**config.mk**
```make
export PLATFORM = ihp-sg13g2
export DESIGN_NAME = fpga_rx_controller_flat
export DESIGN_NICKNAME = d
export VERILOG_FILES = /design/src/rtl/fpga_rx_controller_if.sv /design/src/rtl/fpga_rx_controller.sv /design/src/flat_wrapper.sv
export SDC_FILE = /design/constraint.sdc
export NUM_CORES = 1
export LEC_CHECK = 0
export BUFFER_PORTS_ARGS = -buffer_cell sg13g2_buf_4
export CELL_PAD_IN_SITES_DETAIL_PLACEMENT = 1
export CELL_PAD_IN_SITES_GLOBAL_PLACEMENT = 1
export CORE_MARGIN = 20
export CORE_UTILIZATION = 39
export CTS_CLUSTER_SIZE = 6
export DETAILED_ROUTE_END_ITERATION = 6
export GPL_ROUTABILITY_DRIVEN = 0
export GPL_TIMING_DRIVEN = 0
export PLACE_DENSITY_LB_ADDON = 0.1
export SYNTH_ARGS = -nofsm -noshare
export SYNTH_HDL_FRONTEND = slang
export SYNTH_SLANG_ARGS = --single-unit
```
**constraint.sdc**
```tcl
create_clock -name clock -period 1.15 [get_ports clock]
set_input_delay 0.1725 -clock clock [delete_from_list [all_inputs] [get_ports clock]]
set_output_delay 0.1725 -clock clock [all_outputs]
set_load 0.1 [all_outputs]
```
**src/rtl/fpga_rx_controller_if.sv**
```systemverilog
// fpga_rx_controller_if: serial line, shift-register, consumer handshake and status signals of the receive controller; master = controller, slave = environment
interface fpga_rx_controller_if;
  logic       rx_line;
  logic [7:0] sr_data;
  logic       sr_serial;
  logic       sr_shift;
  logic [7:0] rx_data;
  logic       rx_valid;
  logic       rx_ready;
  logic       frame_err;
  logic       overrun;
  logic       clear_err;
  logic       busy;
  modport master (
    input  rx_line, sr_data, rx_ready, clear_err,
    output sr_serial, sr_shift, rx_data, rx_valid, frame_err, overrun, busy
  );
  modport slave (
    output rx_line, sr_data, rx_ready, clear_err,
    input  sr_serial, sr_shift, rx_data, rx_valid, frame_err, overrun, busy
  );
endinterface

```
**src/rtl/fpga_rx_controller.sv**
```systemverilog
// fpga_rx_controller: serial receive sequencer feeding an external SIPO shift register and a valid/ready consumer; ports clock, reset (async active-low), bus (rx_line, sr_data/sr_serial/sr_shift, rx_data/rx_valid/rx_ready, frame_err, overrun, clear_err, busy); define FPGA_RX_PARITY_EN for an even-parity bit
module fpga_rx_controller #(
  parameter int CLKS_PER_BIT = 16,
  parameter int SYNC_STAGES  = 2
) (
  input logic                  clock,
  input logic                  reset,
  fpga_rx_controller_if.master bus
);
  localparam int CW = $clog2(CLKS_PER_BIT);
  localparam logic [CW-1:0] LAST = CW'(CLKS_PER_BIT - 1);
  localparam logic [CW-1:0] HALF = CW'(CLKS_PER_BIT / 2 - 1);
  typedef enum logic [2:0] {
    IDLE, START, DATA, STOP, BREAK
`ifdef FPGA_RX_PARITY_EN
    , PARITY
`endif
  } state_t;
  state_t state, next_state;
  logic [SYNC_STAGES-1:0] sync_q;
  logic [CW-1:0] cnt;
  logic [2:0] bit_cnt;
  logic line, half_tick, bit_tick, stop_tick, good, load, err_set;
  assign line = sync_q[SYNC_STAGES-1];
`ifdef FPGA_RX_PARITY_EN
  logic par_acc, par_bad, par_tick, par_err;
  assign par_err = par_tick & (line ^ par_acc);
  assign good    = stop_tick & line & ~par_bad;
  assign err_set = (stop_tick & ~line) | par_err;
`else
  assign good    = stop_tick & line;
  assign err_set = stop_tick & ~line;
`endif
  assign load = good & (~bus.rx_valid | bus.rx_ready);
  always_ff @(posedge clock or negedge reset)
    if (!reset) state <= IDLE;
    else state <= next_state;
  always_comb begin
    next_state = state;
    case (state)
      IDLE:   next_state = line ? IDLE : START;
      START:  next_state = (cnt == HALF) ? (line ? IDLE : DATA) : START;
`ifdef FPGA_RX_PARITY_EN
      DATA:   next_state = (cnt == LAST && bit_cnt == 3'd7) ? PARITY : DATA;
      PARITY: next_state = (cnt == LAST) ? STOP : PARITY;
`else
      DATA:   next_state = (cnt == LAST && bit_cnt == 3'd7) ? STOP : DATA;
`endif
      STOP:   next_state = (cnt == LAST) ? (line ? IDLE : BREAK) : STOP;
      BREAK:  next_state = line ? IDLE : BREAK;
      default: next_state = IDLE;
    endcase
  end
  always_comb begin
    half_tick = state == START && cnt == HALF;
    bit_tick  = state == DATA && cnt == LAST;
    stop_tick = state == STOP && cnt == LAST;
`ifdef FPGA_RX_PARITY_EN
    par_tick  = state == PARITY && cnt == LAST;
`endif
    bus.busy  = state != IDLE;
  end
  always_ff @(posedge clock or negedge reset)
    if (!reset) begin
      sync_q        <= '1;
      cnt           <= '0;
      bit_cnt       <= '0;
      bus.sr_serial <= 1'b0;
      bus.sr_shift  <= 1'b0;
      bus.rx_data   <= '0;
      bus.rx_valid  <= 1'b0;
      bus.frame_err <= 1'b0;
      bus.overrun   <= 1'b0;
`ifdef FPGA_RX_PARITY_EN
      par_acc       <= 1'b0;
      par_bad       <= 1'b0;
`endif
    end else begin
      sync_q        <= {sync_q[SYNC_STAGES-2:0], bus.rx_line};
      cnt           <= (state != next_state || cnt == LAST) ? '0 : cnt + 1'b1;
      bit_cnt       <= half_tick ? '0 : bit_tick ? bit_cnt + 3'd1 : bit_cnt;
      bus.sr_serial <= bit_tick ? line : bus.sr_serial;
      bus.sr_shift  <= bit_tick;
      bus.rx_data   <= load ? bus.sr_data : bus.rx_data;
      bus.rx_valid  <= load | (bus.rx_valid & ~bus.rx_ready);
      bus.overrun   <= (good & bus.rx_valid & ~bus.rx_ready) | (bus.overrun & ~bus.clear_err);
      bus.frame_err <= err_set | (bus.frame_err & ~bus.clear_err);
`ifdef FPGA_RX_PARITY_EN
      par_acc       <= half_tick ? 1'b0 : bit_tick ? par_acc ^ line : par_acc;
      par_bad       <= half_tick ? 1'b0 : par_err ? 1'b1 : par_bad;
`endif
    end
endmodule

```
**src/flat_wrapper.sv**
```systemverilog
// flat-port wrapper written by rule: the top's interface ports become plain ports
module fpga_rx_controller_flat 
#(
  parameter int CLKS_PER_BIT = 16,
  parameter int SYNC_STAGES  = 2
)
  (clock, reset, bus_rx_line, bus_sr_data, bus_rx_ready, bus_clear_err, bus_sr_serial, bus_sr_shift, bus_rx_data, bus_rx_valid, bus_frame_err, bus_overrun, bus_busy);
  fpga_rx_controller_if bus_i ();
  input logic clock;
  input logic reset;
  input wire logic [$bits(bus_i.rx_line)-1:0] bus_rx_line;
  input wire logic [$bits(bus_i.sr_data)-1:0] bus_sr_data;
  input wire logic [$bits(bus_i.rx_ready)-1:0] bus_rx_ready;
  input wire logic [$bits(bus_i.clear_err)-1:0] bus_clear_err;
  output wire logic [$bits(bus_i.sr_serial)-1:0] bus_sr_serial;
  output wire logic [$bits(bus_i.sr_shift)-1:0] bus_sr_shift;
  output wire logic [$bits(bus_i.rx_data)-1:0] bus_rx_data;
  output wire logic [$bits(bus_i.rx_valid)-1:0] bus_rx_valid;
  output wire logic [$bits(bus_i.frame_err)-1:0] bus_frame_err;
  output wire logic [$bits(bus_i.overrun)-1:0] bus_overrun;
  output wire logic [$bits(bus_i.busy)-1:0] bus_busy;
  assign bus_i.rx_line = bus_rx_line;
  assign bus_i.sr_data = bus_sr_data;
  assign bus_i.rx_ready = bus_rx_ready;
  assign bus_i.clear_err = bus_clear_err;
  assign bus_sr_serial = bus_i.sr_serial;
  assign bus_sr_shift = bus_i.sr_shift;
  assign bus_rx_data = bus_i.rx_data;
  assign bus_rx_valid = bus_i.rx_valid;
  assign bus_frame_err = bus_i.frame_err;
  assign bus_overrun = bus_i.overrun;
  assign bus_busy = bus_i.busy;
  fpga_rx_controller #(.CLKS_PER_BIT(CLKS_PER_BIT), .SYNC_STAGES(SYNC_STAGES)) u_core (.clock(clock), .reset(reset), .bus(bus_i));
endmodule
```
==> results.json, run 1 <==
{
  "synth-main-ff-cell": "dfrbpq_1",
  "timing.final.crit_share_pct": 93.6,
  "arrival_ns": 0.90,
  "outcome": "completed",
  "pin_count": 27,
  "multi_input_area_um2": 728,
  "die_area_um2": 12500,
  "die_w_um": 112,
  "finalHoldViolCount": 0,
  "tapCellCount": 0,
  "regArea_um2": 1230,
  "ys_warn_count": 1,
  "wl_metal3_mm": 1.66,
  "fillers": 313,
  "wl_per_cell_um": 27.4,
  "path_clk_slew_ns": 0.05,
  "fin_total_pwr_w": 0.00324,
  "layout_setup_ws_ns": 0.0733,
  "antenna_found_initial": 0,
  "clock-sinks": 25,
  "grt.total_usage_pct": 4.67,
  "grt_pass1_vias": 916,
  "yosysMostFrequentCell": "dfrbpq_1",
  "ctsHoldBuffers": 0,
  "initial_core_util_pct": 41.4,
  "drc_errors": 0,
  "fin_cells": 145,
  "ys_seq_area_share_pct": 61.1,
  "ant_nets": 0,
  "path_class": "reg -> out",
  "grt_overflow": 0,
  "relSlewSlack_pct": 87.3,
  "utilization_pct": 54.4,
  "synth_cells": 99,
  "drv_fanout": 0,
  "hold_class": "in -> reg",
  "htree_levels": 2,
  "drive_gt1_share_pct": 30.3,
  "drv_cap": 0,
  "insertion_delay_ns": 0.20,
  "io_buffers": 26,
  "place_ws_ns": -0.269,
  "cts-root-buf": "buf_4",
  "synth_cell_types": 24,
  "power_per_cell_area_nw_per_um2": 1230,
  "cp_max_fo": 8,
  "ys_ff_latch": 25,
  "p_leak_nw": 143,
  "avgSynthCellArea_um2": 20.2,
  "period_needed_ns": 1.08,
  "cts_inserted_buffers": 5,
  "synth_common_cells": "25 x dfrbpq_1, 9 x inv_1, 9 x mux2_1, 8 x nor2_1, 6 x nand2_1",
  "wl_metal2_mm": 2.23,
  "finalSetupViolations": 0,
  "tightest_slew_ns": 0.318,
  "rows": 18,
  "dp.cells": 132,
  "drtPass1Iterations": 4,
  "worst_clock_skew_ns": 0.00271,
  "clk_path_buf_depth": 2,
  "drtIter0Drc": 75,
  "die_h_um": 112,
  "diodes": 0,
  "setup-tns-final_ns": 0,
  "yosysTopAreaCellShare_pct": 61.1,
  "report.final.slew_viol_count": 0,
  "wl_metal4_um": 82,
  "synth.area.top_cells": "dfrbpq_1 61%, mux2_1 8.2%, nor2_1 2.9%",
  "layout.nets": 157,
  "avgViaCountPerCell": 6.03,
  "cp-start-kind": "register",
  "core_um2": 4830,
  "crit_path_end_kind": "primary output",
  "fmax_ghz": 0.929,
  "rsz0062_at_grt": "no",
  "grt_max_degree": 9,
  "syn-cell-area_um2": 2000,
  "yosys.area.top_type": "dfrbpq_1",
  "vdd_ir_drop_max_uv": 7170,
  "vias": 874,
  "worstPathRequired_ns": 0.98,
  "totalWireLength_mm": 3.97,
  "synthToLayoutAreaGrowth_pct": 31.2,
  "grt_pass1_wl_mm": 6.15,
  "place_hpwl_mm": 3.02,
  "synth_fp_nets": 112,
  "cts_tree": "done"
}
-- layout make-up --
type	instances	area share [%]
inverter	9	1.86
multi-input combinational	63	27.7
clock inverter	3	0.622
buffer	2	0.622
clock buffer	5	2.76
sequential	25	46.9
timing repair buffer	38	19.5
-- logic make-up after synthesis --
logic type | after synthesis | synth area share [%]
simple gates | 38 | 18.3
xor+xnor | 5 | 3.62
compound gates | 11 | 5.61
mux | 9 | 8.15
flops | 25 | 61.1
buf+inv | 11 | 3.17
-- state kept, by name, summed over array words and instances, names as in the netlist --
register / flops
u_core.cnt: 4
u_core.sync_q: 2
u_core.bus.frame_err: 1
u_core.state: 3
u_core.bus.sr_serial: 1
u_core.bus.rx_valid: 1
u_core.bus.overrun: 1
u_core.bit_cnt: 3
u_core.bus.sr_shift: 1
u_core.bus.rx_data: 8
-- metal layers --
layer / share of wire, % / vias to the layer above / track usage, %
Metal1: - / 455 / -
Metal2: 56 / 398 / 12.7
Metal3: 42 / 21 / 6.75
Metal4: 2.1 / 0 / 0
Metal5: 0 / - / 0
-- per-stage QoR --
stage	hold WS (ns)	instance area, um^2
final	0.102	2630
after global routing	0.0940	2630
after CTS	0.0971	2570
after detailed placement	0.186	2440
after global placement	0.185	2390
after floorplan	0.184	2010
-- cell usage in the layout, fill, tap and decap left out --
master,Yosys,routed
a21oi_1,3,2
nor3_2,0,1
nor4_1,3,3
nor3_1,5,4
nor2_1,8,8
dfrbpq_1,25,21
a21oi_2,0,1
a221oi_1,1,1
xnor2_1,4,4
nand2b_1,3,3
or3_1,2,2
and3_1,1,1
buf_1,2,8
nand3b_1,2,2
dfrbpq_2,0,4
buf_4,0,33
mux2_1,9,9
or4_1,1,1
nor2b_1,1,1
nand3_1,2,2
nand4_1,3,3
inv_1,9,12
a22oi_1,2,2
buf_2,0,2
xor2_1,1,1
a21o_1,1,1
buf_8,0,2
nand2_1,6,6
o21ai_1,4,4
nor4_2,1,1
-- where the power goes --
part / switching, W / internal, W
sequential: 0.000142 / 0.00153
clock: 0.000193 / 0.000169
combinational: 0.000780 / 0.000425
-- worst max-delay path, cell delays in order, from the launching register on --
cell and delay, ns:
dfrbpq_1 0.21, buf_1 0.11, buf_4 0.10, or3_1 0.17, buf_8 0.11
-- path summary, 6_finish.rpt --
check / from / slack (ns) / to / depth (start not counted)
setup / recovery: u_core.state[0] / 0.07 / bus_busy / 4
min in group asynchronous: reset / 0.33 / u_core.bus.rx_valid / 2
setup reg to reg: u_core.state[2] / 0.08 / u_core.bus.rx_data[7] / 6
max in group asynchronous: reset / 0.50 / u_core.cnt[2] / 3
hold reg to reg: u_core.sync_q[0] / 0.20 / u_core.sync_q[1] / 0
hold / removal: bus_rx_line / 0.10 / u_core.sync_q[0] / 2
-- what timing repair did --
item | 4_1_cts | 5_1_grt
pin swaps | 1 | 3
setup endpoints to repair | 16 | 15
gates resized for setup | 5 | 4
setup buffers | 1 | 4
(Power assumes the default switching activity.)
==> inputs of run 2 (changes only) <==
--- a/config.mk
+++ b/config.mk
@@ -5,16 +5,17 @@
 export SDC_FILE = /design/constraint.sdc
 export NUM_CORES = 1
 export LEC_CHECK = 0
-export BUFFER_PORTS_ARGS = -buffer_cell sg13g2_buf_4
 export CELL_PAD_IN_SITES_DETAIL_PLACEMENT = 1
 export CELL_PAD_IN_SITES_GLOBAL_PLACEMENT = 1
 export CORE_MARGIN = 20
-export CORE_UTILIZATION = 39
+export CORE_UTILIZATION = 44
 export CTS_CLUSTER_SIZE = 6
 export DETAILED_ROUTE_END_ITERATION = 6
+export DONT_BUFFER_PORTS = 1
 export GPL_ROUTABILITY_DRIVEN = 0
 export GPL_TIMING_DRIVEN = 0
-export PLACE_DENSITY_LB_ADDON = 0.1
+export PLACE_DENSITY = 0.78
+export SKIP_CTS_REPAIR_TIMING = 1
 export SYNTH_ARGS = -nofsm -noshare
 export SYNTH_HDL_FRONTEND = slang
 export SYNTH_SLANG_ARGS = --single-unit
==> run 2 against run 1 <==
Compared with the run above: non-clock buffer count is 29 lower; final cell count is 20% lower; sequential cell count stayed put.
==> results.json, run 2 (synthesis results as in run 1) <==
{
  "outcome": "completed",
  "crit_path_end_kind": "primary output",
  "antenna_found_initial": 0,
  "wl_per_cell_um": 29.8,
  "clk_path_buf_depth": 2,
  "hold_class": "in -> reg",
  "dp.cells": 102,
  "period_needed_ns": 1.08,
  "diodes": 0,
  "tapCellCount": 0,
  "rows": 17,
  "fin_cells": 116,
  "top_register": "u_core.bus.rx_data",
  "drtIter0Drc": 36,
  "drv_cap": 0,
  "worstHoldStart": "bus_rx_line",
  "grt_max_degree": 26,
  "cp-start-kind": "register",
  "clock-sinks": 25,
  "p_comb_share_pct": 17.1,
  "finalHoldViolCount": 0,
  "cts-root-buf": "buf_2",
  "layout.nets": 128,
  "fin_total_pwr_w": 0.00294,
  "p_sw_w": 0.00104,
  "fmax_ghz": 0.924,
  "p_leak_nw": 130,
  "grt_pass1_wl_mm": 5.10,
  "timing.final.crit_share_pct": 94.2,
  "p_int_w": 0.00189,
  "vdd_ir_drop_max_uv": 6330,
  "grt.total_usage_pct": 4.09,
  "htree_levels": 2,
  "r2r_start": "u_core.state[0]",
  "drive_gt1_share_pct": 19.8,
  "cts_tree": "done",
  "hold_ws_ns": 0.0271,
  "drc_errors": 0,
  "path_class": "reg -> out",
  "placedInstanceArea_um2": 2030,
  "r2r_slack_ns": 0.07,
  "cp_max_fo": 8,
  "grt_overflow": 0,
  "reg2reg_depth": 6,
  "avgViaCountPerCell": 6.59,
  "worst_clock_skew_ns": 0.0103,
  "largest_register_ffs": 8,
  "power_frac_clock_pct": 9.3,
  "arrival_ns": 0.91,
  "ant_nets": 0,
  "initial_core_util_pct": 46.4,
  "power_per_cell_area_nw_per_um2": 1330,
  "core_um2": 4320,
  "synthToLayoutAreaGrowth_pct": 9.96,
  "die_w_um": 107,
  "drtPass1Iterations": 4,
  "holdPathStages": 1,
  "fin_area_um2": 2200,
  "path_clk_slew_ns": 0.08,
  "p_seq_share_pct": 73.6,
  "layout_common_cells": "18 x dfrbpq_1, 12 x inv_1, 9 x mux2_1",
  "die_h_um": 107,
  "pin_count": 27,
  "tightest_slew_ns": 0.454,
  "finalSetupViolations": 0,
  "totalWireLength_mm": 3.45,
  "cts_inserted_buffers": 5,
  "die_area_um2": 11500,
  "drv_fanout": 0,
  "relSlewSlack_pct": 81.9,
  "grt_pass1_vias": 791,
  "switching_share_pct": 35.6,
  "insertion_delay_ns": 0.19,
  "report.final.slew_viol_count": 0,
  "holdPathEnd": "u_core.sync_q[0]",
  "final_common_cell": "dfrbpq_1",
  "utilization_pct": 51.0,
  "top_regs": "u_core.bus.rx_data x8, u_core.cnt x4",
  "place_hpwl_mm": 2.50,
  "worstPathRequired_ns": 0.98,
  "r2r-end": "u_core.bus.rx_data[6]",
  "io_buffers": 0,
  "vias": 764
}
==> run 2: final cells by class <==
cell class / count / area, um^2
clock inverters: 3 / 16.3
multi-input cells: 63 / 724
flip-flops and latches: 25 / 1240
inverters: 9 / 49.0
fillers: 286 / 2120
clock buffers: 5 / 45.4
plain buffers: 2 / 16.3
repair buffers: 9 / 114
==> run 2: worst max path at each step <==
stage | start | to | slack, ns | cells past startpoint
2_1_floorplan | u_core.state[0] | u_core.bus.rx_data[0] | 0.008 | 3
3_3_place_gp | u_core.state[0] | u_core.bus.rx_data[7] | -0.18 | 3
3_5_place_dp | u_core.state[2] | u_core.bus.rx_data[6] | -0.23 | 5
4_1_cts | u_core.state[1] | u_core.bus.rx_data[6] | -0.26 | 5
5_1_grt | u_core.state[2] | u_core.bus.rx_data[3] | -0.0006 | 6
6_report | u_core.state[0] | bus_busy | 0.07 | 3
==> run 2: power by group through the flow <==
stage / Clock (W) / Sequential [W] / Combinational [W]
detailed placement: 0 / 0.00219 / 0.000420
global placement: 0 / 0.00220 / 0.000381
finish: 0.000273 / 0.00216 / 0.000501
floorplan: 0 / 0.00214 / 0.000341
CTS: 0.000280 / 0.00216 / 0.000427
global route: 0.000306 / 0.00219 / 0.000557
==> run 2: per-layer routing <==
layer / routed length [um] / global-route usage, %
Metal2: 2030 / 10.4
Metal3: 1390 / 6.47
Metal4: 32 / 0
Metal5: 0 / 0
==> run 2: stage by stage <==
stage | setup WS [ns] | TNS [ns]
final | 0.0672 | 0
after global placement | -0.181 | -1.43
after floorplan | 0.00836 | 0
after CTS | -0.259 | -2.26
after global routing | -0.000591 | -0.000591
after detailed placement | -0.233 | -1.85
==> run 2: critical path, cell delays in order, from the launching register on <==
cell and delay, ns:
dfrbpq_2 0.20, buf_1 0.09, buf_4 0.10, or3_2 0.32
==> inputs of run 3 (changes only) <==
--- a/config.mk
+++ b/config.mk
@@ -14,7 +14,7 @@
 export DONT_BUFFER_PORTS = 1
 export GPL_ROUTABILITY_DRIVEN = 0
 export GPL_TIMING_DRIVEN = 0
-export PLACE_DENSITY = 0.78
+export PLACE_DENSITY_LB_ADDON = 0.1
 export SKIP_CTS_REPAIR_TIMING = 1
 export SYNTH_ARGS = -nofsm -noshare
 export SYNTH_HDL_FRONTEND = slang
==> run 3 against run 2 <==
Compared with the run above: clock skew barely moved; critical path depth rose by 3; non-clock buffer count did not move; largest power group unchanged; worst hold slack got worse by 0.0083 ns; total power rose by 0.90%; final cell count did not move; sequential power barely moved; wire length rose by 7.2%; combinational power rose by 4%.
==> results.json, run 3 (synthesis results as in run 1) <==
{
  "layout_common_cells": "20 x dfrbpq_1, 12 x inv_1, 9 x mux2_1",
  "relSlewSlack_pct": 82.2,
  "worst_clock_skew_ns": 0.0102,
  "rows": 17,
  "die_h_um": 107,
  "initial_core_util_pct": 46.4,
  "vias": 774,
  "grt_use_metal3_pct": 6.80,
  "path_buf_inv": 3,
  "cts-root-buf": "buf_2",
  "die_area_um2": 11500,
  "layout.nets": 128,
  "place_hpwl_mm": 2.64,
  "cts_tree": "done",
  "finalHoldViolCount": 0,
  "crit_path_max_incr_delay_ns": 0.20,
  "path_clk_slew_ns": 0.08,
  "synthToLayoutAreaGrowth_pct": 10.1,
  "diodes": 0,
  "drv_cap": 0,
  "antenna_found_initial": 0,
  "period_needed_ns": 1.12,
  "die_w_um": 107,
  "cp.depth": 6,
  "fin_total_pwr_w": 0.00296,
  "top_regs": "u_core.bus.rx_data x8, u_core.cnt x4",
  "p_leak_nw": 130,
  "holdPathStages": 1,
  "metal4_usage_pct": 0,
  "core_um2": 4320,
  "crit_path_end_kind": "register",
  "metal2_usage_pct": 11.8,
  "grt_pass1_vias": 782,
  "drtIter0Drc": 27,
  "ant_nets": 0,
  "clk_path_buf_depth": 2,
  "finalSetupViolations": 0,
  "pin_count": 27,
  "io_buffers": 0,
  "htree_levels": 2,
  "grt_pass1_wl_mm": 5.35,
  "timing.final.crit_share_pct": 97.8,
  "tightest_slew_ns": 0.445,
  "totalWireLength_mm": 3.70,
  "clock-sinks": 25,
  "cp_top_family": "buffers and inverters",
  "arrival_ns": 1.21,
  "grt_max_degree": 26,
  "power_per_cell_area_nw_per_um2": 1340,
  "final_common_cell": "dfrbpq_1",
  "outcome": "completed",
  "place_ws_ns": -0.231,
  "cp_max_fo": 8,
  "top_usage_layer": "Metal2",
  "worstPathRequired_ns": 1.23,
  "tapCellCount": 0,
  "setup-tns-final_ns": 0,
  "drc_errors": 0,
  "largest_register_ffs": 8,
  "layout_setup_ws_ns": 0.0258,
  "cp-start-kind": "register",
  "drv_fanout": 0,
  "grt_overflow": 0,
  "cp_cell_sequence": "buf_2 > nand3b_1 > buf_2 > nor4_2 > buf_8 > mux2_1",
  "drtPass1Iterations": 4,
  "top_register": "u_core.bus.rx_data",
  "fmax_ghz": 0.889,
  "avgViaCountPerCell": 6.67,
  "crit_top_cell": "buf_2",
  "slowest_stage": "dfrbpq_1",
  "wl_per_cell_um": 31.9,
  "report.final.slew_viol_count": 0,
  "drive_gt1_share_pct": 18.1,
  "reg2reg_depth": 6,
  "cts_inserted_buffers": 5,
  "path_class": "reg -> reg",
  "hold_class": "in -> reg",
  "vdd_ir_drop_max_uv": 9080,
  "insertion_delay_ns": 0.21,
  "grt.total_usage_pct": 4.50
}
## run 3: area by class of cell
class,instances,area (um^2)
fill,284,2110
sequential,25,1230
multi-input combinational,63,729
timing repair buffer,9,114
inverter,9,49.0
clock buffer,5,45.4
buffer,2,18.1
clock inverter,3,16.3
## run 3: stage by stage
stage	cells	cell area, um^2	hold slack (ns)	util (%)
after floorplan	99	2010	0.184	-
after global placement	99	2010	0.185	46.6
after detailed placement	102	2030	0.185	47.1
after CTS	110	2090	0.0128	48.5
after global routing	116	2210	0.00216	51.1
final	116	2210	0.0188	51.1
## run 3: worst paths after layout
check / slack (ns) / endpoint / startpoint
worst max register to register: 0.03 / u_core.bus.rx_data[3] / u_core.state[1]
max in group asynchronous: 1.06 / u_core.bus.rx_data[0] / reset
worst min register to register: 0.19 / u_core.sync_q[1] / u_core.sync_q[0]
min in group asynchronous: 0.06 / u_core.bus.sr_serial / reset
worst max-delay path: 0.03 / u_core.bus.rx_data[3] / u_core.state[1]
worst min-delay path: 0.02 / u_core.sync_q[0] / bus_rx_line
## run 3: routing by layer
| layer | vias up | wire length, um |
|---|---|---|
| Metal2 | 370 | 2120 |
| Metal1 | 396 | - |
| Metal3 | 8 | 1540 |
| Metal5 | - | 0 |
| Metal4 | 0 | 36 |
## run 3: where the power goes
part	switching [W]	internal, W
registers	0.000632	0.00153
logic	0.000256	0.000265
clock network	0.000185	0.0000954
